--- config.mk ---
export PLATFORM = ihp-sg13g2
export DESIGN_NAME = load_bin
export DESIGN_NICKNAME = d
export VERILOG_FILES = /design/src/rtl/load_bin.sv
export SDC_FILE = /design/constraint.sdc
export NUM_CORES = 1
export LEC_CHECK = 0
export ABC_AREA = 0
export BUFFER_PORTS_ARGS = -buffer_cell sg13g2_buf_2
export CAP_MARGIN = 20
export CORE_ASPECT_RATIO = 0.8
export CORE_MARGIN = 20
export CORE_UTILIZATION = 43
export DETAILED_ROUTE_END_ITERATION = 10
export MAX_ROUTING_LAYER = Metal4
export PLACE_DENSITY_LB_ADDON = 0.15
export SETUP_SLACK_MARGIN = 0.05
export SKIP_LAST_GASP = 1
export SLEW_MARGIN = 30
export SYNTH_ARGS = -nofsm -noshare
export SYNTH_HDL_FRONTEND = slang
export SYNTH_SLANG_ARGS = --single-unit
--- constraint.sdc ---
create_clock -name clk -period 1.4 [get_ports clk]
set_input_delay 0.21 -clock clk [delete_from_list [all_inputs] [get_ports clk]]
set_output_delay 0.21 -clock clk [all_outputs]
set_load 0.02 [all_outputs]
--- src/rtl/load_bin.sv ---
// load_bin: copies one bin of clauses, variable states and level states from
// four read RAMs (1-cycle latency) into the SAT engine's slot registers.
// The load runs as a fixed sequence LOAD_C -> LOAD_V -> LOAD_L -> DONE, and
// each write strobe is one-hot.
// Optional feature: define LOAD_BIN_ZERO_EMPTY_VAR_EN to force var_state_o to 0
// for slots whose global variable id is 0 (an empty slot).
module load_bin #(
    parameter int NUM_CLAUSES_A_BIN = 8,
    parameter int NUM_VARS_A_BIN    = 8,
    parameter int NUM_LVLS_A_BIN    = 8,
    parameter int WIDTH_CLAUSES     = NUM_VARS_A_BIN * 2,
    parameter int WIDTH_VARS        = 12,
    parameter int WIDTH_LVL         = 16,
    parameter int WIDTH_BIN_ID      = 10,
    parameter int WIDTH_STATES      = 30,
    parameter int ADDR_WIDTH        = 9
) (
    input  logic                         clk,
    input  logic                         rst,
    input  logic                         start_load,
    input  logic [WIDTH_BIN_ID-1:0]      request_bin_num_i,
    input  logic [WIDTH_LVL-1:0]         base_lvl_i,
    output logic                         busy_o,
    output logic                         done_load,
    output logic [ADDR_WIDTH-1:0]        ram_addr_c_o,
    input  logic [WIDTH_CLAUSES-1:0]     ram_data_c_i,
    output logic [ADDR_WIDTH-1:0]        ram_addr_v_o,
    input  logic [WIDTH_VARS-1:0]        ram_data_v_i,
    output logic [ADDR_WIDTH-1:0]        ram_addr_v_state_o,
    input  logic [WIDTH_STATES-1:0]      ram_data_v_state_i,
    output logic [ADDR_WIDTH-1:0]        ram_addr_l_state_o,
    input  logic [WIDTH_STATES-1:0]      ram_data_l_state_i,
    output logic [NUM_CLAUSES_A_BIN-1:0] wr_carray_o,
    output logic [WIDTH_CLAUSES-1:0]     clause_o,
    output logic [NUM_VARS_A_BIN-1:0]    wr_var_states_o,
    output logic [WIDTH_STATES-1:0]      var_state_o,
    output logic [NUM_LVLS_A_BIN-1:0]    wr_lvl_states_o,
    output logic [WIDTH_STATES-1:0]      lvl_state_o
);

`ifdef LOAD_BIN_ZERO_EMPTY_VAR_EN
    localparam bit ZERO_EMPTY = 1'b1;
`else
    localparam bit ZERO_EMPTY = 1'b0;
`endif

    // Slot counter width; wide enough for any realistic bin size.
    localparam int CNT_W = 8;

    typedef enum logic [2:0] {IDLE, LOAD_C, LOAD_V, LOAD_L, DONE} state_e;

    state_e            state_q, state_d;
    logic [CNT_W-1:0]  cnt_q, cnt_d;
    logic [WIDTH_BIN_ID-1:0] bin_q, bin_d;
    logic [WIDTH_LVL-1:0]    base_q, base_d;
    // Pipeline tags that follow the RAM read latency: each stage carries a valid bit and the slot index.
    logic              c_vld_q, c_vld_d;
    logic [CNT_W-1:0]  c_idx_q, c_idx_d;
    logic              v1_vld_q, v1_vld_d;
    logic [CNT_W-1:0]  v1_idx_q, v1_idx_d;
    logic              v2_vld_q, v2_vld_d;
    logic [CNT_W-1:0]  v2_idx_q, v2_idx_d;
    logic              v2_zero_q, v2_zero_d;
    logic              l_vld_q, l_vld_d;
    logic [CNT_W-1:0]  l_idx_q, l_idx_d;
    logic              done_q, done_d;

    // Next-state, slot counter, request capture and pipeline tag advance.
    always_comb begin
        // NOTE: every signal gets a default first, so no path through the case can infer a latch.
        state_d   = state_q;
        cnt_d     = cnt_q;
        bin_d     = bin_q;
        base_d    = base_q;
        c_vld_d   = 1'b0;
        c_idx_d   = cnt_q;
        v1_vld_d  = 1'b0;
        v1_idx_d  = cnt_q;
        v2_vld_d  = v1_vld_q;
        v2_idx_d  = v1_idx_q;
        v2_zero_d = v1_vld_q & ~|ram_data_v_i;
        l_vld_d   = 1'b0;
        l_idx_d   = cnt_q;
        done_d    = 1'b0;
        unique case (state_q)
            IDLE: begin
                if (start_load) begin
                    state_d = LOAD_C;
                    cnt_d   = '0;
                    bin_d   = request_bin_num_i;
                    base_d  = base_lvl_i;
                end
            end
            LOAD_C: begin
                c_vld_d = 1'b1;
                if (cnt_q == CNT_W'(NUM_CLAUSES_A_BIN - 1)) begin
                    cnt_d   = '0;
                    state_d = LOAD_V;
                end else begin
                    cnt_d = cnt_q + 1'b1;
                end
            end
            LOAD_V: begin
                v1_vld_d = 1'b1;
                if (cnt_q == CNT_W'(NUM_VARS_A_BIN - 1)) begin
                    cnt_d   = '0;
                    state_d = LOAD_L;
                end else begin
                    cnt_d = cnt_q + 1'b1;
                end
            end
            LOAD_L: begin
                l_vld_d = 1'b1;
                if (cnt_q == CNT_W'(NUM_LVLS_A_BIN - 1)) begin
                    cnt_d   = '0;
                    state_d = DONE;
                end else begin
                    cnt_d = cnt_q + 1'b1;
                end
            end
            DONE: begin
                state_d = IDLE;
                done_d  = 1'b1;
            end
            default: state_d = IDLE;
        endcase
    end

    // State register; reset aborts any load in progress and clears every captured value.
    always_ff @(posedge clk or negedge rst) begin
        if (!rst) begin
            state_q   <= IDLE;
            cnt_q     <= '0;
            bin_q     <= '0;
            base_q    <= '0;
            c_vld_q   <= 1'b0;
            c_idx_q   <= '0;
            v1_vld_q  <= 1'b0;
            v1_idx_q  <= '0;
            v2_vld_q  <= 1'b0;
            v2_idx_q  <= '0;
            v2_zero_q <= 1'b0;
            l_vld_q   <= 1'b0;
            l_idx_q   <= '0;
            done_q    <= 1'b0;
        end else begin
            // NOTE: non-blocking assignments let every flop sample the pre-edge values of the others.
            state_q   <= state_d;
            cnt_q     <= cnt_d;
            bin_q     <= bin_d;
            base_q    <= base_d;
            c_vld_q   <= c_vld_d;
            c_idx_q   <= c_idx_d;
            v1_vld_q  <= v1_vld_d;
            v1_idx_q  <= v1_idx_d;
            v2_vld_q  <= v2_vld_d;
            v2_idx_q  <= v2_idx_d;
            v2_zero_q <= v2_zero_d;
            l_vld_q   <= l_vld_d;
            l_idx_q   <= l_idx_d;
            done_q    <= done_d;
        end
    end

    // Outputs: addresses come from state and counter, strobes and data from the pipeline tags; all are zero when inactive.
    always_comb begin
        busy_o             = (state_q != IDLE);
        done_load          = done_q;
        ram_addr_c_o       = '0;
        ram_addr_v_o       = '0;
        ram_addr_v_state_o = '0;
        ram_addr_l_state_o = '0;
        wr_carray_o        = '0;
        clause_o           = '0;
        wr_var_states_o    = '0;
        var_state_o        = '0;
        wr_lvl_states_o    = '0;
        lvl_state_o        = '0;
        if (state_q == LOAD_C)
            ram_addr_c_o = ADDR_WIDTH'(int'(bin_q) * NUM_CLAUSES_A_BIN + int'(cnt_q));
        if (state_q == LOAD_V)
            ram_addr_v_o = ADDR_WIDTH'(int'(bin_q) * NUM_VARS_A_BIN + int'(cnt_q));
        if (state_q == LOAD_L)
            ram_addr_l_state_o = ADDR_WIDTH'(base_q + WIDTH_LVL'(cnt_q));
        if (c_vld_q) begin
            wr_carray_o = NUM_CLAUSES_A_BIN'(1) << c_idx_q;
            clause_o    = ram_data_c_i;
        end
        if (v1_vld_q)
            ram_addr_v_state_o = ram_data_v_i[ADDR_WIDTH-1:0];
        if (v2_vld_q) begin
            wr_var_states_o = NUM_VARS_A_BIN'(1) << v2_idx_q;
            var_state_o     = (ZERO_EMPTY && v2_zero_q) ? '0 : ram_data_v_state_i;
        end
        if (l_vld_q) begin
            wr_lvl_states_o = NUM_LVLS_A_BIN'(1) << l_idx_q;
            lvl_state_o     = ram_data_l_state_i;
        end
    end

endmodule
* Yosys cells after proc, flatten, opt, wreduce, memory -nomap -nowiden
Cells that the tools add are included.
Widths: inputs -> output; s select.
** Word-level totals
- Register bits after elaboration :: 47
- Latch bits :: 0
- Bits in writable memories :: 0
- ROM bits :: 0
- Memories :: 0
** Operators by class
- Add/subtract/negate cells :: 3
- $mul :: 0
- Divide/modulo/power cells :: 0
- Order comparisons :: 0
- Eq/ne operators :: 9
- Shift-type cells :: 2
- Mux-type cells :: 22
- Bitwise gates (word level) :: 0
- Reduce and logical (&&, ||, !) cells :: 7
** Operators by type and width (number)
- $mux 30 :: 2
- $mux 8 :: 5
- $mux 9 :: 4
- $add 9x8->9 :: 2
- $mux 16 :: 1
- $pmux 8 s2 :: 1
- $shl 1x8->8 const A :: 2
- $mux 3 :: 4
- $pmux 3 s4 :: 1
- $add 8x1->8 const B :: 1
- $eq 8x3->1 const B :: 1
- $ne 2x2->1 const B :: 4
- $eq 3x2->1 const B :: 2
- $mux 1 :: 4
- $reduce_and 2->1 :: 2
- $reduce_and 4->1 :: 1
- $eq 3x1->1 const B :: 1
- $eq 3x3->1 const B :: 1
- $logic_not 3->1 :: 1
- $reduce_bool 3->1 :: 1
- $reduce_or 3->1 :: 1
- $reduce_bool 2->1 :: 1

* Depth between registers and ports, before layout
Gate-level depths: netlist (run 1).
- Word-level depth :: 4
- Mapped depth :: 7
- Depth with buffers taken out :: 6

* Worst setup path before layout (run 1)
Ideal clock, no wire load.
- Kind :: flip-flop to output port
- From :: register cnt_q[3] (netlist: c_idx_d[3])
- To :: output port ram_addr_l_state_o[6]
- Arrival time :: 1.002 ns
- Required time :: 1.190 ns
- Slack :: 0.188 ns
- Cell stages (with the launch flop) :: 8
- Path buffers :: 1
- Cell sequence :: dfrbpq_1 buf_8 nor2_2 nor4_2 o21ai_1 nand3b_1 a21o_1 nand4_1
** Between the ends
- Cells in the longest elaborated chain, start to end :: 2
** Ends and longest elaborated chain
- start: declaration :: line 53 : logic [CNT_W-1:0] cnt_q, cnt_d;
- start signal: assignment :: line 149 : cnt_q <= cnt_d;
- $add 9x8->9 :: line 184 : ram_addr_l_state_o = ADDR_WIDTH'(base_q + WIDTH_LVL'(cnt_q));
- $mux 9 :: line 183 : if (state_q == LOAD_L)
- end: declaration :: line 31 : output logic [ADDR_WIDTH-1:0] ram_addr_l_state_o,
Every way passes these cells.

* Final worst setup path (run 1)
- From :: register cnt_q[2] (netlist: c_idx_d[2])
- To :: output port ram_addr_l_state_o[5]
Same word-level chain as after synthesis.

==> key figures, run 1 <==
CTS
  – Clock-pin slew on the worst setup and hold paths: 0.05 ns
  – Count of clock tree sinks: 47
  – Clk root buf: sg13g2_buf_4
  – Clock latency of the later-clocked register in the worst-skew pair: around 0.22 ns
  – Clock buffers created by TritonCTS: 9
  – Buffers from clock root to sink, at most: 2
  – TritonCTS clock tree: built
  – H-tree levels: 3

Power and ir drop
  – Pwr Density: 282 nW/um2
  – Peak supply drop: 0.00375 V
  – Net Switching: 336 uW
  – Part of the power in the clock network: 20.8%
  – Part of the power in combinational logic: about 6.4%
  – LEAKAGE: ~310 nW
  – Switch share: a little over an eighth
  – Part of the total power dissipated in sequential elements: approximately 73%
  – Cell-internal power: around 2.1 mW

Logic synthesis
  – Leading cell types by total area after synthesis: sg13g2_dfrbpq_1 (40%), sg13g2_and2_1 (15%), sg13g2_nor2_1 (8.0%)
  – Cell taking the most area after synthesis: sg13g2_dfrbpq_1
  – Number of unique standard cell types used by synthesis: 29
  – Netlist area before placement: between 5000 and 6000 um2
  – Flip-flop and latch count after synthesis: 47
  – Post-synth net total: around 510
  – Post-Synthesis Cells: 395
  – Post-synthesis sequential area ratio: between 40% and 50%
  – Post-synthesis average cell area: approximately 15 um2
  – Ys Warns: 1
  – Top cell type's share of synthesized area: 40.1%
  – Main synth FF type: sg13g2_dfrbpq_1

GRT
  – Global-route wire length before repair: 25500 um
  – Initial antenna violation count: 0
  – Largest net degree at the start of global routing: 9
  – Number of global-route vias before repair: 3508
  – Total grt overflow: 0
  – Overall track demand over capacity in global routing: between 10% and 20%

STA
  – Final critical-path setup slack: -0.131 ns
  – Transition time at the pin with the least slew margin: 0.306 ns
  – Final worst clock skew: roughly 0.0056 ns
  – Remaining max-slew budget at the tightest pin: between 80% and 90%
  – Final-report hold violation count: 0
  – Final number of setup-violating endpoints: 11
  – Timing-limited maximum frequency: around 0.65 GHz
  – Time the final worst path needs with I/O delays and setup: ~1.5 ns
  – Final number of max-transition violations: 0
  – RSZ-0062 raised after global routing: true
  – Pins over their fanout limit: 0
  – Final worst path period share: 109%

Placed design
  – Routability congestion estimate: about 0.80
  – Number of buffers inserted by port buffering: 240
  – Setup slack at placement: 0.0231 ns
  – Post-Place Cells: around 660
  – DP HPWL: 15100 um

Floorplanning
  – Number of tap instances: 0
  – Number of placement rows: 26
  – Die extent in x: 169 um
  – Total I/O pin count: 255
  – Total die area: roughly 24000 um2
  – Initial core utilization: 45.4%
  – Die Span Y: around 140 um
  – Core Region: 12600 um2

Cells and area
  – Fraction of final layout cells with drive strength greater than 1: about 46%
  – Most common library cell in the layout ignoring fill and taps: sg13g2_buf_2
  – Post-layout nets: just over 800
  – Most frequent cells in the layout: sg13g2_buf_2 (240), sg13g2_and2_1 (94), sg13g2_buf_1 (55)
  – Synthesis-to-layout area growth: 52.0%
  – Fin cells: 695
  – Area occupied by registers: 2330 um2
  – Area taken by multi-input logic gates: ~3200 um2
  – Fill cell instance count of the final layout: 636
  – Count of antenna diodes in the layout: 0

Detailed routing
  – Routed length per instance: 26.2 um
  – Amount of wire on Metal3 after detailed routing: 7680 um
  – Metal2 Routed Length: 10200 um
  – Iteration count of the initial detailed-routing pass: 4
  – DRT antenna net count: 0
  – Wire length on Metal4: ~340 um
  – Vias after detailed routing: between 3000 and 4000
  – Total length of routed wires: about 18000 um
  – Detail-routed via count per cell: 5.21
  – DRC violation count after routing: 0
  – Violation count after the first detailed-routing iteration: about 150

Critical path
  – Family of cells with the greatest summed delay on the critical path: simple AND/OR/NAND/NOR gates
  – Required time at the worst-slack endpoint: 1.19 ns
  – Type of the worst setup path: flop to output pin
  – Buffers and inverters on the worst path: 2
  – Critical path capture point type: output pin
  – CP max stage cell: sg13g2_dfrbpq_2
  – Maximum fanout along the worst path: 5
  – Critical path cell sequence: nor2_2, nor4_2, o21ai_1, buf_1, o21ai_1, xnor2_1, nor2_1, buf_2
  – Critical Path Most Common Cell: sg13g2_o21ai_1
  – Worst Setup Start Kind: flop
  – Data arrival, critical path: between 1 and 1.5 ns
  – Max incr delay on CP: about 0.23 ns

Outcome
  – Outcome: finished with violations
  – Failing checks: negative setup slack

Worst hold path
  – Class of the tightest hold or removal check: primary input to flop

Run
  – Max-capacitance violation count: 0
[kinds of logic (layout without fill, tap and decap cells)]
family	count (synthesis)	after routing	share of synthesized area, %
xor gates and xnor gates	24	24	6.07
and+or+nand+nor	230	230	34.7
DFF	47	47	40.1
buffers and inverters	38	338	6.80
AOI/OAI and AO/OA	38	38	6.61
muxes	18	18	5.69
[what timing repair did]
action / CTS / global route
endpoints found under the setup margin: 36 / 47
pin swaps: 30 / 21
hold buffers: 0 / 0
setup buffers: 21 / 10
cloned: 0 / 0
gates resized for setup: 44 / 31
[power by group through the flow]
stage	combinational (mW)	sequential [mW]	clock (mW)
2_1_floorplan	0.0248	1.81	0
3_3_place_gp	0.152	1.81	0
3_5_place_dp	0.156	1.81	0
4_1_cts	0.156	1.79	0.524
5_1_grt	0.166	1.79	0.573
6_report	0.156	1.79	0.511
[synthesized netlist by cell type, types with 3 or more instances]
master / count
sg13g2_and2_1: 94
sg13g2_nor2_1: 63
sg13g2_dfrbpq_1: 47
sg13g2_nand2_1: 21
sg13g2_xnor2_1: 19
sg13g2_mux2_1: 18
sg13g2_inv_1: 15
sg13g2_o21ai_1: 15
sg13g2_nor3_1: 13
sg13g2_a21oi_1: 10
sg13g2_buf_1: 10
sg13g2_nand2b_1: 9
sg13g2_a22oi_1: 8
sg13g2_buf_8: 7
sg13g2_nand3_1: 7
sg13g2_nor2b_1: 6
sg13g2_xor2_1: 5
sg13g2_a21o_1: 4
sg13g2_nand3b_1: 4
sg13g2_buf_2: 3
sg13g2_buf_4: 3
sg13g2_nand4_1: 3
sg13g2_nor4_1: 3
sg13g2_or2_1: 3
[flip-flops by register name (all words and copies together) (netlist names)]
register	flops
v1_vld_q	1
bin_q	6
v2_vld_q	1
c_idx_d	8
l_idx_q	8
v2_idx_q	8
base_q	9
c_vld_q	1
l_vld_q	1
state_q	3
done_load	1
[routing by layer]
metal / track usage (%) / part of all wire [%] / up-vias
Metal5: - / 0 / -
Metal4: 0 / 1.9 / 0
Metal3: 14.5 / 42 / 82
Metal2: 24.5 / 56 / 1633
Metal1: - / - / 1909
[final timing paths]
| check | start | end | slack [ns] | cells after the start |
|---|---|---|---|---|
| hold / removal | base_lvl_i[3] | base_q[3]$_DFFE_PN0P_ | 0.17 | 2 |
| setup reg to reg | c_idx_d[2]$_DFFE_PN0P_ | c_idx_d[7]$_DFFE_PN0P_ | 0.14 | 7 |
| setup / recovery | c_idx_d[2]$_DFFE_PN0P_ | ram_addr_l_state_o[5] | -0.13 | 8 |
| hold reg to reg | v1_vld_q$_DFF_PN0_ | v2_vld_q$_DFF_PN0_ | 0.22 | 0 |
| min in group asynchronous | rst | c_idx_d[2]$_DFFE_PN0P_ | 0.22 | 1 |
| max in group asynchronous | rst | bin_q[5]$_DFFE_PN0P_ | 0.83 | 3 |
[metrics by stage]
step	power, mW	TNS [ns]	instance area [um2]	utilization, %	hold slack, ns
after floorplan	1.83	0	5740	-	0.193
after global placement	1.96	0	7940	62.8	0.194
after detailed placement	1.96	0	7940	62.8	0.196
after CTS	2.47	-0.430	8460	66.9	0.159
after global routing	2.53	-2.37	8720	68.9	0.142
final	2.46	-0.733	8720	68.9	0.174
[final cells by class]
class / instances / share of cell area [%]
multi-input combinational: 310 / 36.8
timing repair buffer: 313 / 33.9
clock inverter: 1 / 0.0624
clock buffer: 9 / 1.50
inverter: 15 / 0.999
sequential: 47 / 26.7
Power figures use the tool's default switching activity.
==> run 2, diff against run 1 <==
Settings changed: CAP_MARGIN 20 to default, SETUP_SLACK_MARGIN 0.05 to 0.1.
Clock period 1.4 ns to 1.9 ns, I/O delays scaled along.
==> run 2 against run 1 <==
Net effect: the flow now finishes without violations; critical endpoint is now ram_addr_l_state_o[6]; final area fell by 7.4%; critical path depth increased by 1; critical path type unchanged; sequential share of layout area up 1.9 points; via count is 4.4% lower.
==> key figures, run 2 (synthesized netlist as in run 1, its figures left out) <==
Power and ir drop
  – Pwr Density: 224 nW/um2 (-20%)
  – LEAKAGE: 335 nW (+7.4%)
  – Peak supply drop: 0.00343 V (-8.4%)
  – Power Total: 1.81 mW (-26%)

Cells and area
  – Fill cell instance count of the final layout: 694 (+9.1%)
  – Area occupied by registers: 2310 um2 (-0.93%)
  – Post-layout nets: 782 (-3.8%)
  – Synthesis-to-layout area growth: 40.7%
  – Fraction of final layout cells with drive strength greater than 1: 39.6% (-6.9 points)
  – Area taken by multi-input logic gates: 3060 um2 (-4.6%)
  – Max reg flops: 9 (unchanged)
  – Final std cell area, no fill: 8070 um2 (-7.4%)
  – Most frequent cells in the layout: sg13g2_buf_2 (242), sg13g2_and2_1 (94), sg13g2_nor2_1 (62)
  – Count of antenna diodes in the layout: 0 (unchanged)
  – Most common library cell in the layout ignoring fill and taps: sg13g2_buf_2
  – Reg with most FFs: base_q

Detailed routing
  – Metal2 Routed Length: 9580 um (-6.3%)
  – Violation count after the first detailed-routing iteration: 146 (-2.0%)
  – DRC violation count after routing: 0 (unchanged)
  – DRT antenna net count: 0 (unchanged)
  – Vias after detailed routing: 3465 (-4.4%)
  – Highest Signal Layer: Metal4
  – Iteration count of the initial detailed-routing pass: 4 (unchanged)
  – Wire length on Metal4: 275 um (-19%)
  – Routed length per instance: 26.1 um (-0.65%)
  – Amount of wire on Metal3 after detailed routing: 7460 um (-2.9%)
  – Total length of routed wires: 17300 um (-5.1%)
  – Detail-routed via count per cell: 5.22 (about the same)

Floorplanning
  – Die Span Y: 143 um (unchanged)
  – Core Region: 12600 um2 (unchanged)
  – Number of tap instances: 0 (unchanged)
  – Number of placement rows: 26 (unchanged)
  – Initial core utilization: 45.4% (unchanged)
  – Total I/O pin count: 255 (unchanged)
  – Die extent in x: 169 um (unchanged)
  – Total die area: 24200 um2 (unchanged)

CTS
  – Clk root buf: sg13g2_buf_4
  – Clock-pin slew on the worst setup and hold paths: 0.05 ns (about the same)
  – Clock buffers created by TritonCTS: 9 (unchanged)
  – TritonCTS clock tree: built
  – H-tree levels: 3 (unchanged)
  – Buffers from clock root to sink, at most: 2 (unchanged)
  – Clock latency of the later-clocked register in the worst-skew pair: 0.23 ns (about the same)
  – Count of clock tree sinks: 47 (unchanged)

STA
  – RSZ-0062 raised after global routing: true
  – Timing-limited maximum frequency: between 0.5 and 0.6 GHz
  – Pins over their fanout limit: 0 (unchanged)
  – Remaining max-slew budget at the tightest pin: 90.3% (+2.5 points)
  – Time the final worst path needs with I/O delays and setup: about 1.7 ns
  – Final number of max-transition violations: 0 (unchanged)
  – Transition time at the pin with the least slew margin: 0.244 ns (-0.0625 ns)
  – Final critical-path setup slack: 0.216 ns (+0.347 ns)
  – Sum of negative setup slack: 0 ns (+0.733 ns)
  – Final worst path period share: about nine tenths
  – Final number of setup-violating endpoints: 0 (-11)
  – Final-report hold violation count: 0 (unchanged)
  – Final worst clock skew: 0.00496 ns (-0.000592 ns)

Placed design
  – Setup slack at placement: 0.420 ns (+0.396 ns)
  – DP HPWL: 15100 um (+0.24%)
  – Number of buffers inserted by port buffering: 240 (unchanged)
  – Routability congestion estimate: 0.791 (-0.79%)
  – Total cell area at the placement stage: 7880 um2 (-0.73%)

GRT
  – Overall track demand over capacity in global routing: 12.8% (-0.30 points)
  – Number of global-route vias before repair: 3390 (-3.4%)
  – Total grt overflow: 0 (unchanged)
  – Global-route wire length before repair: 24600 um (-3.4%)
  – Largest net degree at the start of global routing: 9 (unchanged)
  – Initial antenna violation count: 0 (unchanged)

Critical path
  – Required time at the worst-slack endpoint: 1.62 ns (+0.43 ns)
  – Maximum fanout along the worst path: 6 (+1)
  – Worst Setup Start Kind: flop
  – Critical path capture point type: output pin
  – Type of the worst setup path: flop to output pin
  – Data arrival, critical path: 1.40 ns (+0.08 ns)

Outcome
  – Outcome: complete, no violations

Worst hold path
  – Class of the tightest hold or removal check: flop to flop

Run
  – Max-capacitance violation count: 0 (unchanged)
[run 2: where the power goes]
part / total [mW] / internal (mW) / switching [mW]
Sequential: 1.32 / 1.32 / 0
Clock: 0.378 / 0.175 / 0.202
Combinational: 0.114 / 0.0688 / 0.0453
[run 2: layer usage]
metal   vias up  global-route usage, %
Metal5        -                      -
Metal4        0                      0
Metal3       68                   14.0
Metal2     1552                   24.1
Metal1     1845                      -
[run 2: final timing paths]
| check | startpoint | endpoint | slack [ns] | depth (start not counted) |
|---|---|---|---|---|
| setup / recovery | base_q[2]$_DFFE_PN0P_ | ram_addr_l_state_o[6] | 0.22 | 9 |
| hold / removal | l_idx_q[3]$_DFF_PN0_ | v2_idx_q[3]$_DFF_PN0_ | 0.21 | 0 |
| setup reg to reg | state_q[2]$_DFFE_PN0P_ | c_idx_d[7]$_DFFE_PN0P_ | 0.60 | 7 |
| hold reg to reg | l_idx_q[3]$_DFF_PN0_ | v2_idx_q[3]$_DFF_PN0_ | 0.21 | 0 |
| max in group asynchronous | rst | v2_vld_q$_DFF_PN0_ | 1.19 | 3 |
| min in group asynchronous | rst | base_q[8]$_DFFE_PN0P_ | 0.27 | 1 |
[run 2: area by class of cell]
type	count	share of cell area (%)
repair buffers	282	30.8
flip-flops and latches	47	28.6
inverters	15	1.01
clock buffers	9	1.62
clock inverters	1	0.0674
multi-input cells	310	37.9
[run 2: timing repair]
item,in CTS,in global routing
setup buffers,0,4
setup endpoints to repair,0,7
resized for setup,0,8
hold buffers,0,0
[run 2: metrics by stage]
stage          hold WS (ns)  util [%]  cells
5_1_grt               0.206      63.8    664
3_3_place_gp          0.196      62.3    650
4_1_cts               0.209      63.4    660
3_5_place_dp          0.196      62.3    650
2_1_floorplan         0.193         -    395
6_report              0.207      63.8    664
[run 2: worst max-delay path: stages, from the launching register on]
cell             delay [ns]
sg13g2_dfrbpq_1        0.24
sg13g2_a21oi_1         0.10
sg13g2_o21ai_1         0.08
sg13g2_buf_2           0.10
sg13g2_o21ai_1         0.16
sg13g2_buf_1           0.13
sg13g2_a21oi_1         0.05
sg13g2_nor2_1          0.08
sg13g2_nand4_1         0.11
sg13g2_buf_2           0.12
==> run 3, diff against run 2 <==
Settings changed: PLACE_DENSITY from default to 0.81, PLACE_DENSITY_LB_ADDON 0.15 to default.
==> run 3 against run 2 <==
Net effect: combinational power about the same; largest cell class unchanged; critical path type unchanged; register-to-register slack got worse by 0.08 ns; sequential power about the same.
==> key figures, run 3 (synthesized netlist as in run 1, its figures left out) <==
Critical path
  – Source of the critical timing path: c_idx_d[2]$_DFFE_PN0P_
  – Critical path cell sequence: nor2_1, nor4_2, o21ai_1, nand3b_1, a21o_1, nand4_1, buf_2
  – Maximum fanout along the worst path: 7 (+1)
  – Type of the worst setup path: flop to output pin
  – Data arrival, critical path: 1.40 ns (about the same)
  – CP max stage cell: sg13g2_dfrbpq_1
  – Required time at the worst-slack endpoint: 1.62 ns (about the same)
  – Max incr delay on CP: 0.27 ns (+0.03 ns)
  – Critical path capture point type: output pin
  – Worst Setup Start Kind: flop
  – Critical R2R Launch: state_q[2]$_DFFE_PN0P_

Detailed routing
  – DRT antenna net count: 0 (unchanged)
  – DRC violation count after routing: 0 (unchanged)
  – Detail-routed via count per cell: 5.15 (-1.3%)
  – Vias after detailed routing: 3398 (-1.9%)
  – Violation count after the first detailed-routing iteration: 149 (+2.1%)
  – Routed length per instance: 25.5 um (-2.1%)
  – Iteration count of the initial detailed-routing pass: 4 (unchanged)
  – Total length of routed wires: 16900 um (-2.7%)

STA
  – Final number of setup-violating endpoints: 0 (unchanged)
  – Final worst clock skew: 0.00670 ns (+0.00174 ns)
  – Time the final worst path needs with I/O delays and setup: 1.69 ns (+0.00584 ns)
  – Sum of negative setup slack: 0 ns (unchanged)
  – Final-report hold violation count: 0 (unchanged)
  – RSZ-0062 raised after global routing: true
  – Timing-limited maximum frequency: 0.592 GHz (-0.35%)
  – Pins over their fanout limit: 0 (unchanged)
  – Hold slack final: 0.210 ns (+0.00291 ns)
  – Final worst path period share: 88.9% (+0.31 points)
  – Final number of max-transition violations: 0 (unchanged)
  – Final critical-path setup slack: 0.210 ns (-0.00584 ns)
  – Remaining max-slew budget at the tightest pin: 88.5% (-1.7 points)
  – Transition time at the pin with the least slew margin: 0.287 ns (+0.0433 ns)

Floorplanning
  – Die Span Y: 143 um (unchanged)
  – Core Region: 12600 um2 (unchanged)
  – Total I/O pin count: 255 (unchanged)
  – Initial core utilization: 45.4% (unchanged)
  – Total die area: 24200 um2 (unchanged)
  – Number of tap instances: 0 (unchanged)
  – Number of placement rows: 26 (unchanged)
  – Die extent in x: 169 um (unchanged)

Placed design
  – DP HPWL: 14700 um (-2.5%)
  – Number of buffers inserted by port buffering: 240 (unchanged)
  – Setup slack at placement: 0.435 ns (+0.0149 ns)
  – Routability congestion estimate: 0.789 (-0.16%)

CTS
  – H-tree levels: 3 (unchanged)
  – Clock buffers created by TritonCTS: 9 (unchanged)
  – Post-CTS Hold Fix Bufs: 0 (unchanged)
  – Clk root buf: sg13g2_buf_4
  – TritonCTS clock tree: built
  – Clock-pin slew on the worst setup and hold paths: 0.05 ns (about the same)
  – Clock latency of the later-clocked register in the worst-skew pair: 0.23 ns (about the same)
  – Buffers from clock root to sink, at most: 2 (unchanged)
  – Count of clock tree sinks: 47 (unchanged)

Worst hold path
  – Class of the tightest hold or removal check: flop to flop
  – Worst Hold Launch: l_idx_q[3]$_DFF_PN0_

Power and ir drop
  – Peak supply drop: 0.00292 V (-15%)
  – LEAKAGE: 343 nW (+2.5%)
  – Pwr Density: 226 nW/um2 (+0.69%)

GRT
  – Global-route wire length before repair: 24400 um (-1.0%)
  – Number of global-route vias before repair: 3471 (+2.4%)
  – Total grt overflow: 0 (unchanged)
  – Initial antenna violation count: 0 (unchanged)
  – Largest net degree at the start of global routing: 9 (unchanged)
  – Overall track demand over capacity in global routing: 12.5% (-0.35 points)

Cells and area
  – Most common library cell in the layout ignoring fill and taps: sg13g2_buf_2
  – Synthesis-to-layout area growth: 39.9%
  – Reg with most FFs: base_q
  – Count of antenna diodes in the layout: 0 (unchanged)
  – Most frequent cells in the layout: sg13g2_buf_2 (242), sg13g2_and2_1 (94), sg13g2_nor2_1 (63)
  – Post-layout nets: 778 (-0.51%)
  – Fraction of final layout cells with drive strength greater than 1: 39.1% (-0.52 points)
  – Max reg flops: 9 (unchanged)
  – Utilization of the core after routing: 63.5% (-0.39 points)
  – Fill cell instance count of the final layout: 677 (-2.4%)

Run
  – Max-capacitance violation count: 0 (unchanged)

Outcome
  – Outcome: complete, no violations
run 3: path summary, 6_finish.rpt:
check	end	slack [ns]	depth (start not counted)
max	ram_addr_l_state_o[6]	0.21	7
min	v2_idx_q[3]$_DFF_PN0_	0.21	0
max reg2reg	base_q[1]$_DFFE_PN0P_	0.52	5
min reg2reg	v2_idx_q[3]$_DFF_PN0_	0.21	0
max in group asynchronous	v2_idx_q[0]$_DFF_PN0_	1.12	3
min in group asynchronous	base_q[8]$_DFFE_PN0P_	0.29	1
run 3: repair_timing:
item / in CTS / in global routing
setup buffers: 0 / 0
gates resized for setup: 0 / 2
endpoints found under the setup margin: 0 / 5
run 3: layout make-up:
class	count	area [um2]	share of cell area, %
sequential	47	2310	28.7
clock inverter	1	5.44	0.0678
multi-input combinational	310	3040	37.9
inverter	15	81.6	1.02
clock buffer	9	131	1.63
timing repair buffer	278	2460	30.6
run 3: per-stage QoR:
stage / instances / area, um2 / total power, mW
after CTS: 660 / 8020 / 1.83
after floorplan: 395 / 5740 / 1.35
final: 660 / 8020 / 1.81
after detailed placement: 650 / 7880 / 1.45
after global routing: 660 / 8020 / 1.86
after global placement: 650 / 7880 / 1.44
run 3: power breakdown:
part           switching [mW]  total, mW  internal, mW
Combinational          0.0451      0.114        0.0688
Clock                   0.205      0.381         0.176
Sequential                  0       1.32          1.32
Total                   0.250       1.81          1.56
run 3: critical path, delay by kind of cell, from the launching register on:
family | cells | cell delay, ns
flops | 1 | 0.27
compound gates | 2 | 0.28
buf+inv | 1 | 0.13
simple gates | 4 | 0.49
run 3: metal layers:
layer,global-route usage (%),wire length [um]
Metal3,15.1,8010
Metal5,-,0
Metal4,0,178
Metal2,21.4,8660
